--- config.mk ---
export PLATFORM = asap7
export DESIGN_NAME = sd_adc_decim
export DESIGN_NICKNAME = d
export VERILOG_FILES = /design/src/rtl/sd_adc_decim_pkg.sv /design/src/rtl/cic2_decim.sv /design/src/rtl/sd_adc_decim.sv
export SDC_FILE = /design/constraint.sdc
export NUM_CORES = 1
export LEC_CHECK = 0
export ABC_AREA = 1
export BUFFER_PORTS_ARGS = -buffer_cell BUFx2_ASAP7_75t_R
export CORE_MARGIN = 2
export CORE_UTILIZATION = 55
export CORNER = TC
export CTS_BUF_LIST = BUFx4_ASAP7_75t_R
export DETAILED_ROUTE_END_ITERATION = 7
export HOLD_SLACK_MARGIN = 2.0
export PLACE_DENSITY = 0.77
export SYNTH_ARGS = -nofsm -noshare
export SYNTH_HDL_FRONTEND = slang
export SYNTH_SLANG_ARGS = --single-unit
--- constraint.sdc ---
# times in ps, capacitances in fF
create_clock -name clk -period 550 [get_ports clk]
set_clock_uncertainty 5 [all_clocks]
set_input_delay 55 -clock clk [delete_from_list [all_inputs] [get_ports clk]]
set_output_delay 55 -clock clk [all_outputs]
set_load 2 [all_outputs]
--- src/rtl/sd_adc_decim_pkg.sv ---
// Shared audio package: PCM sample format used by the DAC, the synth mixer and this ADC.
// Offset binary: 0x0000 = most negative, 0x8000 = mid-scale, 0xFFFF = most positive.
package sd_adc_decim_pkg;

   localparam int unsigned PCM_W = 16;

   typedef logic [PCM_W-1:0] pcm_t;

   localparam pcm_t PCM_MID = 16'h8000;
   localparam pcm_t PCM_MAX = 16'hFFFF;

endpackage

--- src/rtl/cic2_decim.sv ---
// Second-order CIC decimator for a 1-bit stream: integrators, phase counter, combs and
// saturation of the R^2 full-scale result into 16-bit offset binary.
module cic2_decim
   import sd_adc_decim_pkg::*;
#(
   parameter int unsigned DECIM_LOG2 = 8
) (
   input  logic clk,
   input  logic rst,
   input  logic enable,
   input  logic bit_in,
   output pcm_t sample,
   output logic tick
);

   localparam int unsigned W  = 2 * DECIM_LOG2 + 1;
   // Wide enough to hold W bits and to expose the bit above the PCM range.
   localparam int unsigned YW = (W > PCM_W) ? W : PCM_W + 1;

   logic [W-1:0]          i1_q, i2_q, d1_q, d2_q;
   logic [W-1:0]          c1, y;
   logic [YW-1:0]         y_ext;
   logic [DECIM_LOG2-1:0] phase_q;

   assign tick  = enable & (&phase_q);
   assign c1    = i2_q - d1_q;
   assign y     = c1 - d2_q;
   assign y_ext = YW'(y);

   assign sample = (|y_ext[YW-1:PCM_W]) ? PCM_MAX : y_ext[PCM_W-1:0];

   always_ff @(posedge clk or posedge rst) begin
      if (rst) begin
         i1_q    <= '0;
         i2_q    <= '0;
         d1_q    <= '0;
         d2_q    <= '0;
         phase_q <= '0;
      end else if (!enable) begin
         i1_q    <= '0;
         i2_q    <= '0;
         d1_q    <= '0;
         d2_q    <= '0;
         phase_q <= '0;
      end else begin
         // Integrators wrap modulo 2^W; the comb differences stay exact regardless.
         i1_q    <= i1_q + {{(W-1){1'b0}}, bit_in};
         i2_q    <= i2_q + i1_q;
         phase_q <= phase_q + 1'b1;
         if (tick) begin
            d1_q <= i2_q;
            d2_q <= c1;
         end
      end
   end

endmodule

--- src/rtl/sd_adc_decim.sv ---
// Delta-sigma ADC receive path: comparator synchroniser, 1-bit feedback, CIC decimation,
// warm-up suppression and a valid/ready output register with a sticky overrun flag.
module sd_adc_decim
   import sd_adc_decim_pkg::*;
#(
   parameter int unsigned DECIM_LOG2  = 8,
   parameter int unsigned SYNC_STAGES = 2
) (
   input  logic clk,
   input  logic rst,
   input  logic enable,
   input  logic comp_in,
   output logic fb_out,
   output pcm_t pcm,
   output logic pcm_valid,
   input  logic pcm_ready,
   output logic overrun,
   input  logic ovr_clr
);

   logic [SYNC_STAGES-1:0] sync_q;
   logic                   bit_s;
   logic                   fb_q;
   logic [1:0]             warm_q;
   pcm_t                   sample;
   logic                   tick;
   logic                   new_sample;
   logic                   xfer;
   pcm_t                   pcm_q, pcm_d;
   logic                   valid_q, valid_d;
   logic                   ovr_q, ovr_d;

   assign bit_s = sync_q[SYNC_STAGES-1];

   cic2_decim #(
      .DECIM_LOG2 (DECIM_LOG2)
   ) u_cic (
      .clk    (clk),
      .rst    (rst),
      .enable (enable),
      .bit_in (bit_s),
      .sample (sample),
      .tick   (tick)
   );

   // The first two comb outputs after a restart still contain pre-start history.
   assign new_sample = tick & (warm_q == 2'd2);
   assign xfer       = valid_q & pcm_ready;

   always_comb begin
      pcm_d   = pcm_q;
      valid_d = valid_q;
      ovr_d   = ovr_q;
      if (!enable) begin
         valid_d = 1'b0;
      end else if (new_sample) begin
         pcm_d   = sample;
         valid_d = 1'b1;
      end else if (xfer) begin
         valid_d = 1'b0;
      end
      if (ovr_clr) begin
         ovr_d = 1'b0;
      end
      if (new_sample && valid_q && !pcm_ready) begin
         ovr_d = 1'b1;
      end
   end

   always_ff @(posedge clk or posedge rst) begin
      if (rst) begin
         sync_q  <= '0;
         fb_q    <= 1'b0;
         warm_q  <= 2'd0;
         pcm_q   <= '0;
         valid_q <= 1'b0;
         ovr_q   <= 1'b0;
      end else begin
         sync_q  <= {sync_q[SYNC_STAGES-2:0], comp_in};
         fb_q    <= bit_s;
         pcm_q   <= pcm_d;
         valid_q <= valid_d;
         ovr_q   <= ovr_d;
         if (!enable) begin
            warm_q <= 2'd0;
         end else if (tick && (warm_q != 2'd2)) begin
            warm_q <= warm_q + 2'd1;
         end
      end
   end

   assign fb_out    = fb_q;
   assign pcm       = pcm_q;
   assign pcm_valid = valid_q;
   assign overrun   = ovr_q;

endmodule

==> summary.md, run 1 <==
| Metric | Value |
|---|---|
| Status | `complete, no violations` |
| Setup_tns | `0 ps` |
| FF/Latch Area | `37.5 um2` |
| Post-synthesis adder-cell area fraction | `0.0145` |
| Die Ht | `18.0 um` |
| Bufs on Longest Clock Path | `2` |
| Total power | `268 uW` |
| Post-route ant nets | `0` |
| Sequential area share after synthesis | `0.349` |
| Delay of the slowest cell on the worst path | `70 ps` |
| TritonRoute pass-1 iters | `3` |
| Iteration-0 DRC Markers | `97` |
| Max Cap Viol | `0` |
| H-tree levels | `3` |
| Period utilization | `0.949` |
| Final WS setup | `28.3 ps` |
| Largest net degree at the start of global routing | `73` |
| I/O Pins | `25` |
| Fmax | `1.92 GHz` |
| Max_slew headroom | `0.230` |
| RSZ-0062 raised after global routing | `no` |
| Ys flop type | `DFFASRHQNx1` |
| Fin. Hold Viols | `0` |
| Resized cells post-CTS | `0` |
| Startpoint Class | `register` |
| GPL Wtd Cong | `0.560` |
| Worst-margin pin slew | `246 ps` |
| Worst hold stages | `3` |
| CTS Buf Count | `9` |
| Die X | `18.0 um` |
| PwrDens | `2260 mW/mm2` |
| WL final | `1590 um` |
| Initial core utilization | `0.561` |
| Final Core Density | `0.619` |
| Synth Cell Area | `108 um2` |
| Slowest cell on the critical path | `DFFASRHQNx1` |
| Worst Path Arrival | `566 ps` |
| Vias in the first global route | `6320` |
| # clock sinks | `99` |
| Crit path buffers/inverters | `5` |
| Final Slew Violations | `0` |
| Total core area | `192 um2` |
| Final Instance Count excl. Fillers | `1088` |
| Syn_area_per_cell | `0.127 um2` |
| Die area | `324 um2` |
| Fin crit period | `522 ps` |
| Vias per inst | `6.25` |
| Synth Warn # | `1` |
| Critical path cell sequence | `INVx2 > NOR2x1 > FAx1 > BUFx3 > FAx1 > INVx1 > FAx1 > FAx1 > INVx1 > MAJx2 > AOI21x1 > NAND3x1 > AOI21x1 > OAI21x1 > OAI21x1 > XOR2x2 > BUFx6f > AOI21x1` |
| Placed wire-length estimate | `1250 um` |
| Netlist cell types | `36` |
| Pre-CTS setup slack | `-8.05 ps` |
| Cell row count | `51` |
| Nets | `992` |
| CTS root buffer | `BUFx4` |
| Filler cells | `1046` |
| Worst hold path type | `input port to register` |
| CTS tree | `built` |
| Proportion of layout cells with a drive suffix above 1 | `0.193` |
| Placed instance area | `116 um2` |
| CP Data Required Time | `594 ps` |
| First-pass GRT wire length | `2760 um` |
| Cell leakage power | `102 nW` |
| Layout area overhead | `10.3%` |
| XOR/XNOR share of the synthesized area | `0.0748` |
| Most frequent CP cell | `FAx1` |
| Synth Register Bits | `99` |
| CP endpoint kind | `register` |
| Complex-gate fraction of the synthesized area | `0.224` |
| Clk Latency, worst-skew pair | `68 ps` |
| Setup Viol. Count Final | `0` |
| Avg WL per Cell | `1.47 um` |
| I/O Buffers | `24` |
| # DRC | `0` |
| Crit-path max FO | `11` |
| Crit path max-delay family | `adder cells` |
| Overflow after GRT | `0` |
| Hold WS | `11.5 ps` |
| Reg clk slew, reported paths | `32 ps` |
| Placed Cells | `1064` |
| Largest family of logic cells by synthesized area | `simple AND/OR/NAND/NOR gates` |
| Antenna cells | `0` |
| Post-route cell area | `119 um2` |
| Crit Path Class | `register to register` |
| Total track usage | `0.0626` |
| R2R cell count | `18` |
| Mapped Cells | `849` |
| Peak VDD IR | `0.00115 V` |
| Simple-Gate Fraction of Synth Area | `0.252` |
| Multi-input logic area | `60.9 um2` |
| CP Depth | `18` |
| Post-synth ARST share | `1.00` |
| Vias | `6803` |
-- worst min-delay path: stages --
cell	delay [ps]
BUFx2	15
BUFx2	17
BUFx2	17
-- cell type report --
type,instances,area share
sequential,99,0.316
clock inverter,7,0.0109
tie,99,0.0365
inverter,172,0.0652
multi-input combinational,561,0.513
tap,102,0.0250
timing repair buffer,39,0.0258
clock buffer,9,0.00774
-- layer usage --
metal	part of all wire	vias up	wire length, um	GRT usage
M7	0	-	0	0
M6	0	0	0	0
M5	0.013	0	20	0.0142
M4	0.057	13	91	0.0129
M3	0.52	195	823	0.129
M2	0.41	3776	659	0.147
M1	-	2819	-	-
-- cell families after synthesis --
logic type,after synthesis
buffers and inverters,188
adders and majority gates,9
and+or+nand+nor,290
AOI/OAI and AO/OA,212
other,1
xor gates and xnor gates,50
DFF,99
-- repair_timing --
action                                  4_1_cts  5_1_grt
hold buffers                                  3        1
setup buffers                                 1        3
endpoints found under the hold margin         2        1
pin swaps                                     1        2
endpoints found under the setup margin       16       16
-- registers in the layout, indices dropped and copies added, names as in the netlist --
name	flops
pcm	16
u_cic.phase_q	8
sync_q	2
fb_out	1
overrun	1
warm_q	2
u_cic.d1_q	17
u_cic.i1_q	17
u_cic.d2_q	17
u_cic.i2_q	17
pcm_valid	1
-- cell usage in the layout (no fill, tap or decap), drive strengths merged, types with 30 or more instances in the layout --
cell type and n:
OAI21 48, DFFASRHQN 99, XOR2 37, AO22 30, TIEHI 99, AOI21 72, NOR2 122, NAND2 91
BUF 48, INV 176
-- power by group --
group / switching [mW] / internal (mW)
clock: 0.0807 / 0.0379
combinational: 0.0200 / 0.00746
sequential: 0.00204 / 0.120
total: 0.103 / 0.165
-- path summary, 6_finish.rpt --
check / startpoint / end / slack, ps
setup / recovery: u_cic.i2_q[0]$_DFF_PP0_ / pcm[5]$_DFFE_PP0P_ / 28
hold / removal: comp_in / sync_q[0]$_DFF_PP0_ / 11
setup reg to reg: u_cic.i2_q[0]$_DFF_PP0_ / pcm[5]$_DFFE_PP0P_ / 28
hold reg to reg: sync_q[0]$_DFF_PP0_ / sync_q[1]$_DFF_PP0_ / 41
max in group asynchronous: rst / pcm[15]$_DFFE_PP0P_ / 368
min in group asynchronous: rst / sync_q[0]$_DFF_PP0_ / 15
-- Yosys cell counts, drive strengths merged, types with 6 or more instances --
| master | count | area share |
|---|---|---|
| INV | 172 | 0.072 |
| NOR2 | 122 | 0.10 |
| DFFASRHQN | 99 | 0.35 |
| NAND2 | 91 | 0.078 |
| AOI21 | 72 | 0.078 |
| OAI21 | 48 | 0.052 |
| XOR2 | 37 | 0.055 |
| AO22 | 30 | 0.037 |
| AND2 | 28 | 0.023 |
| AO21 | 27 | 0.022 |
| AND3 | 26 | 0.021 |
| OA21 | 26 | 0.025 |
| BUF | 16 | 0.014 |
| XNOR2 | 13 | 0.020 |
| NAND3 | 10 | 0.016 |
| OR3 | 6 | 0.0049 |
(Power assumes the default switching activity.)
==> run 2: changes to the inputs <==
- CAP_MARGIN: unset -> 15
- CTS_CLUSTER_DIAMETER: unset -> 15
- SETUP_SLACK_MARGIN: unset -> 40.0
==> summary.md, run 2 (synthesis gave the netlist of run 1 again) <==
| Metric | Value |
|---|---|
| Status | `complete, no violations` |
| P_int | `163 uW (-1.4%)` |
| Fmax | `2.01 GHz (+5.0%)` |
| Worst-margin pin slew | `245 ps (-0.807 ps)` |
| Final Core Density | `0.618 (-0.00106)` |
| Sw Share | `0.373 (-0.0109)` |
| Reg2reg setup slack | `53 ps (+25 ps)` |
| Top Metal Used | `M5` |
| Period utilization | `0.904 (-0.0448)` |
| Total track usage | `0.0632 (+0.000641)` |
| Vias in the first global route | `6367 (+0.74%)` |
| Fin. Hold Viols | `0 (unchanged)` |
| Iteration-0 DRC Markers | `129 (+33%)` |
| Layout area overhead | `10.1%` |
| Filler cells | `1085 (+3.7%)` |
| Final Slew Violations | `0 (unchanged)` |
| I/O Buffers | `24 (unchanged)` |
| PwrDens | `2190 mW/mm2 (-2.9%)` |
| Most common cell after layout, fill and taps aside | `INVx1` |
| Crit Path Class | `register to register` |
| Die X | `18.0 um (unchanged)` |
| CP Data Required Time | `593 ps (about the same)` |
| R2R cell count | `17 (-1)` |
| Die area | `324 um2 (unchanged)` |
| Post-route ant nets | `0 (unchanged)` |
| RSZ-0062 raised after global routing | `yes` |
| Proportion of layout cells with a drive suffix above 1 | `0.198 (+0.00488)` |
| M4 WL | `95 um (+4.4%)` |
| Cell leakage power | `102 nW (+0.69%)` |
| Wl on M2 | `662 um (+0.46%)` |
| Clk pwr share | `0.423 (-0.020)` |
| Fin crit period | `497 ps (-24.6 ps)` |
| Crit-path max FO | `8 (-3)` |
| Reg clk slew, reported paths | `30 ps (-2 ps)` |
| # clock sinks | `99 (unchanged)` |
| Die Ht | `18.0 um (unchanged)` |
| WL final | `1600 um (+0.25%)` |
| Total core area | `192 um2 (unchanged)` |
| Setup_tns | `0 ps (unchanged)` |
| Overflow after GRT | `0 (unchanged)` |
| Avg WL per Cell | `1.46 um (-0.30%)` |
| H-tree levels | `3 (unchanged)` |
| Clk Latency, worst-skew pair | `68 ps (about the same)` |
| # DRC | `0 (unchanged)` |
| First-pass GRT wire length | `2790 um (+0.80%)` |
| Worst hold stages | `3 (unchanged)` |
| Setup Viol. Count Final | `0 (unchanged)` |
| Combinational fraction of design power | `0.108 (+0.005)` |
| Total power | `260 uW (-3.1%)` |
| Sequential Power Share | `0.469 (+0.015)` |
| Most frequent cells in the layout | `INVx1 (158), NOR2x1 (118), DFFASRHQNx1 (99), TIEHIx1 (99), NAND2x1 (84)` |
| CTS Buf Count | `9 (unchanged)` |
| Nets | `998 (+0.60%)` |
| Startpoint Class | `register` |
| CP endpoint kind | `register` |
| Bufs on Longest Clock Path | `2 (unchanged)` |
| Worst Path Arrival | `541 ps (-25 ps)` |
| Max Cap Viol | `0 (unchanged)` |
| Placed wire-length estimate | `1240 um (-1.1%)` |
| Peak VDD IR | `0.000966 V (-16%)` |
| M3 wire len | `819 um (-0.49%)` |
| Vias per inst | `6.19 (-0.94%)` |
| Sw power | `96.8 uW (-5.8%)` |
| Antenna cells | `0 (unchanged)` |
| CTS tree | `built` |
| TritonRoute pass-1 iters | `4 (+1)` |
| Initial core utilization | `0.561 (unchanged)` |
| GPL Wtd Cong | `0.562 (+0.36%)` |
| CTS root buffer | `BUFx4` |
| Max_slew headroom | `0.233 (+0.00252)` |
| Cell row count | `51 (unchanged)` |
| Vias | `6776 (-0.40%)` |
| Worst hold path type | `input port to register` |
| Largest net degree at the start of global routing | `76 (+4.1%)` |
| I/O Pins | `25 (unchanged)` |
## run 2: cell count changes in the layout (fill, tap and decap cells not counted), sizes merged
cell and delta:
XOR2 +1, BUF +5, INV +3, CKINVDC -3
## run 2: worst max-delay path, stage by stage (launching register included)
cell         delay, ps
DFFASRHQNx1         69
INVx2               15
NOR2x1              14
FAx1                41
BUFx3               25
FAx1                20
INVx1               20
FAx1                41
FAx1                31
INVx1               15
MAJx2               25
AOI21x1             15
NAND3x1             21
AOI21x1             18
OAI21x1             22
OAI21x1             17
XOR2x2              47
AOI21x1             17
## run 2: layout make-up
type / instances / area (um2) / area share
tie: 99 / 4.33 / 0.0365
timing repair buffer: 44 / 3.44 / 0.0290
tap: 102 / 2.97 / 0.0251
clock inverter: 7 / 0.554 / 0.00467
inverter: 172 / 7.74 / 0.0653
multi-input combinational: 562 / 61.0 / 0.515
clock buffer: 9 / 0.919 / 0.00775
sequential: 99 / 37.5 / 0.317
## run 2: repair_timing
action	in CTS	in global routing
gates resized for setup	1	0
endpoints found under the hold margin	2	1
pin swaps	22	9
hold buffers	3	1
setup buffers	5	3
endpoints found under the setup margin	16	16
gates cloned	1	0
## run 2: metrics by stage
step                cells  hold WS, ps  instance area, um2  worst slack [ps]
finish               1094         12.7                 119              52.9
global route         1094         6.79                 119              26.9
CTS                  1090         4.88                 118              35.8
detailed placement   1065         42.3                 116             -4.69
global placement     1065         42.3                 116            -0.959
floorplan             947         39.6                 112              1.16
## run 2: metal layers
metal / global-route usage / vias to the layer above
M7: 0 / -
M6: 0 / 0
M5: 0.0142 / 0
M4: 0.0138 / 15
M3: 0.133 / 186
M2: 0.146 / 3742
M1: - / 2833
## run 2: power groups by stage
stage	clock [mW]	sequential, mW	combinational, mW
final	0.110	0.122	0.0280
after global routing	0.119	0.122	0.0301
after CTS	0.112	0.122	0.0275
after detailed placement	0	0.126	0.0263
after global placement	0	0.126	0.0261
after floorplan	0	0.126	0.0230
## run 2: worst paths after layout
check,start,endpoint
worst min register to register,sync_q[0]$_DFF_PP0_,sync_q[1]$_DFF_PP0_
max in group asynchronous,rst,u_cic.i2_q[15]$_DFF_PP0_
worst max register to register,u_cic.i2_q[0]$_DFF_PP0_,pcm[8]$_DFFE_PP0P_
worst max-delay path,u_cic.i2_q[0]$_DFF_PP0_,pcm[8]$_DFFE_PP0P_
worst min-delay path,comp_in,sync_q[0]$_DFF_PP0_
min in group asynchronous,rst,fb_out$_DFF_PP0_
==> run 3: changes to the inputs <==
- PLACE_DENSITY: 0.77 -> 0.83
==> summary.md, run 3 (synthesis gave the netlist of run 1 again) <==
| Metric | Value |
|---|---|
| Status | `complete, no violations` |
| Initial core utilization | `0.561 (unchanged)` |
| CP endpoint kind | `register` |
| Vias | `6805 (+0.43%)` |
| Avg WL per Cell | `1.49 um (+1.9%)` |
| RSZ-0062 raised after global routing | `yes` |
| WL final | `1630 um (+2.2%)` |
| Fin crit period | `510 ps (+12.7 ps)` |
| # DRC | `0 (unchanged)` |
| Total track usage | `0.0641 (+0.000855)` |
| I/O Pins | `25 (unchanged)` |
| Pre-CTS setup slack | `-7.10 ps (-2.42 ps)` |
| Nets | `1001 (+0.30%)` |
| Layout area overhead | `10.5%` |
| Max Cap Viol | `0 (unchanged)` |
| Total power | `264 uW (+1.6%)` |
| Max_slew headroom | `0.231 (-0.00143)` |
| Largest net degree at the start of global routing | `78 (+2.6%)` |
| Period utilization | `0.927 (+0.0230)` |
| Cell leakage power | `104 nW (+1.2%)` |
| Cell row count | `51 (unchanged)` |
| Crit-path max FO | `6 (-2)` |
| Proportion of layout cells with a drive suffix above 1 | `0.200 (+0.00242)` |
| Die area | `324 um2 (unchanged)` |
| Most common cell after layout, fill and taps aside | `INVx1` |
| CP Data Required Time | `594 ps (about the same)` |
| Crit Path Class | `register to register` |
| Peak VDD IR | `0.00175 V (+82%)` |
| Post-route ant nets | `0 (unchanged)` |
| CTS root buffer | `BUFx4` |
| Die Ht | `18.0 um (unchanged)` |
| Final Slew Violations | `0 (unchanged)` |
| # clock sinks | `99 (unchanged)` |
| Reg clk slew, reported paths | `31 ps (about the same)` |
| Iteration-0 DRC Markers | `108 (-16%)` |
| Worst Path Arrival | `553 ps (+13 ps)` |
| First-pass GRT wire length | `2850 um (+2.3%)` |
| Total core area | `192 um2 (unchanged)` |
| H-tree levels | `3 (unchanged)` |
| Overflow after GRT | `0 (unchanged)` |
| Fmax | `1.96 GHz (-2.5%)` |
| Filler cells | `1012 (-6.7%)` |
| Worst hold path type | `input port to register` |
| PwrDens | `2220 mW/mm2 (+1.3%)` |
| FF/Latch Area | `37.5 um2 (unchanged)` |
| Startpoint Class | `register` |
| Die X | `18.0 um (unchanged)` |
| Placed wire-length estimate | `1270 um (+2.8%)` |
| Vias in the first global route | `6513 (+2.3%)` |
| Final WS setup | `40.2 ps (-12.7 ps)` |
| Antenna cells | `0 (unchanged)` |
| Worst-margin pin slew | `246 ps (+0.457 ps)` |
| Bufs on Longest Clock Path | `2 (unchanged)` |
| CTS Buf Count | `9 (unchanged)` |
| Multi-input logic area | `60.9 um2 (-0.26%)` |
| I/O Buffers | `24 (unchanged)` |
| Fin. Hold Viols | `0 (unchanged)` |
| Most frequent cells in the layout | `INVx1 (158), NOR2x1 (118), DFFASRHQNx1 (99), TIEHIx1 (99), NAND2x1 (84)` |
| Vias per inst | `6.20 (+0.15%)` |
| Clk Latency, worst-skew pair | `68 ps (about the same)` |
| GPL Wtd Cong | `0.548 (-2.5%)` |
| CTS tree | `built` |
| TritonRoute pass-1 iters | `3 (-1)` |
| Setup Viol. Count Final | `0 (unchanged)` |
==> run 3: power by group <==
| part | internal (mW) | switching [mW] |
|---|---|---|
| registers | 0.120 | 0.00203 |
| clock network | 0.0365 | 0.0774 |
| logic | 0.00786 | 0.0203 |
| total | 0.164 | 0.0997 |
==> run 3: critical path, stage by stage (launching register included) <==
cell and delay [ps]:
DFFASRHQNx1 69, INVx2 14, NOR2x1 15, FAx1 45
BUFx3 26, FAx1 21, INVx1 21, FAx1 42
FAx1 32, INVx1 15, MAJx2 25, AOI21x1 14
NAND3x1 20, AOI21x1 17, OAI21x1 21, OAI21x1 13
XOR2x2 35, BUFx6f 24, AOI21x1 12
==> run 3: final cells by class <==
| class | count | share of cell area |
|---|---|---|
| clock buffers | 9 | 0.00772 |
| flip-flops and latches | 99 | 0.315 |
| tie cells | 99 | 0.0364 |
| inverters | 172 | 0.0651 |
| clock inverters | 7 | 0.00539 |
| repair buffers | 48 | 0.0331 |
| multi-input cells | 561 | 0.512 |
| well taps | 102 | 0.0250 |
==> run 3: final timing paths <==
check | from | to | slack, ps | depth (start not counted)
min | comp_in | sync_q[0]$_DFF_PP0_ | 12 | 3
max | u_cic.i2_q[0]$_DFF_PP0_ | pcm[3]$_DFFE_PP0P_ | 40 | 18
max in group asynchronous | rst | pcm[7]$_DFFE_PP0P_ | 368 | 3
max reg2reg | u_cic.i2_q[0]$_DFF_PP0_ | pcm[3]$_DFFE_PP0P_ | 40 | 18
min reg2reg | sync_q[0]$_DFF_PP0_ | sync_q[1]$_DFF_PP0_ | 40 | 1
min in group asynchronous | rst | u_cic.phase_q[7]$_DFF_PP0_ | 28 | 2
==> run 3: what timing repair did <==
action,CTS,global route
setup endpoints to repair,16,16
endpoints found under the hold margin,2,1
gates cloned,1,0
setup buffers,8,3
hold buffers,3,1
gates resized for setup,4,0
pin swaps,8,11
==> run 3: stage by stage <==
stage	cells	util	hold slack, ps	area, um2	TNS [ps]
after floorplan	947	-	39.6	112	0
after global placement	1065	0.604	42.4	116	-8.05
after detailed placement	1065	0.604	42.4	116	-100
after CTS	1093	0.618	3.82	119	0
after global routing	1097	0.620	7.05	119	0
final	1097	0.620	11.8	119	0
==> run 3: routing by layer <==
| metal | part of all wire | vias up | wire, um | global-route usage |
|---|---|---|---|---|
| M5 | 0.012 | 0 | 19 | 0.0130 |
| M6 | 0 | 0 | 0 | 0 |
| M1 | - | 2838 | - | - |
| M7 | 0 | - | 0 | 0 |
| M2 | 0.40 | 3738 | 655 | 0.148 |
| M4 | 0.064 | 15 | 105 | 0.0122 |
| M3 | 0.52 | 214 | 854 | 0.136 |
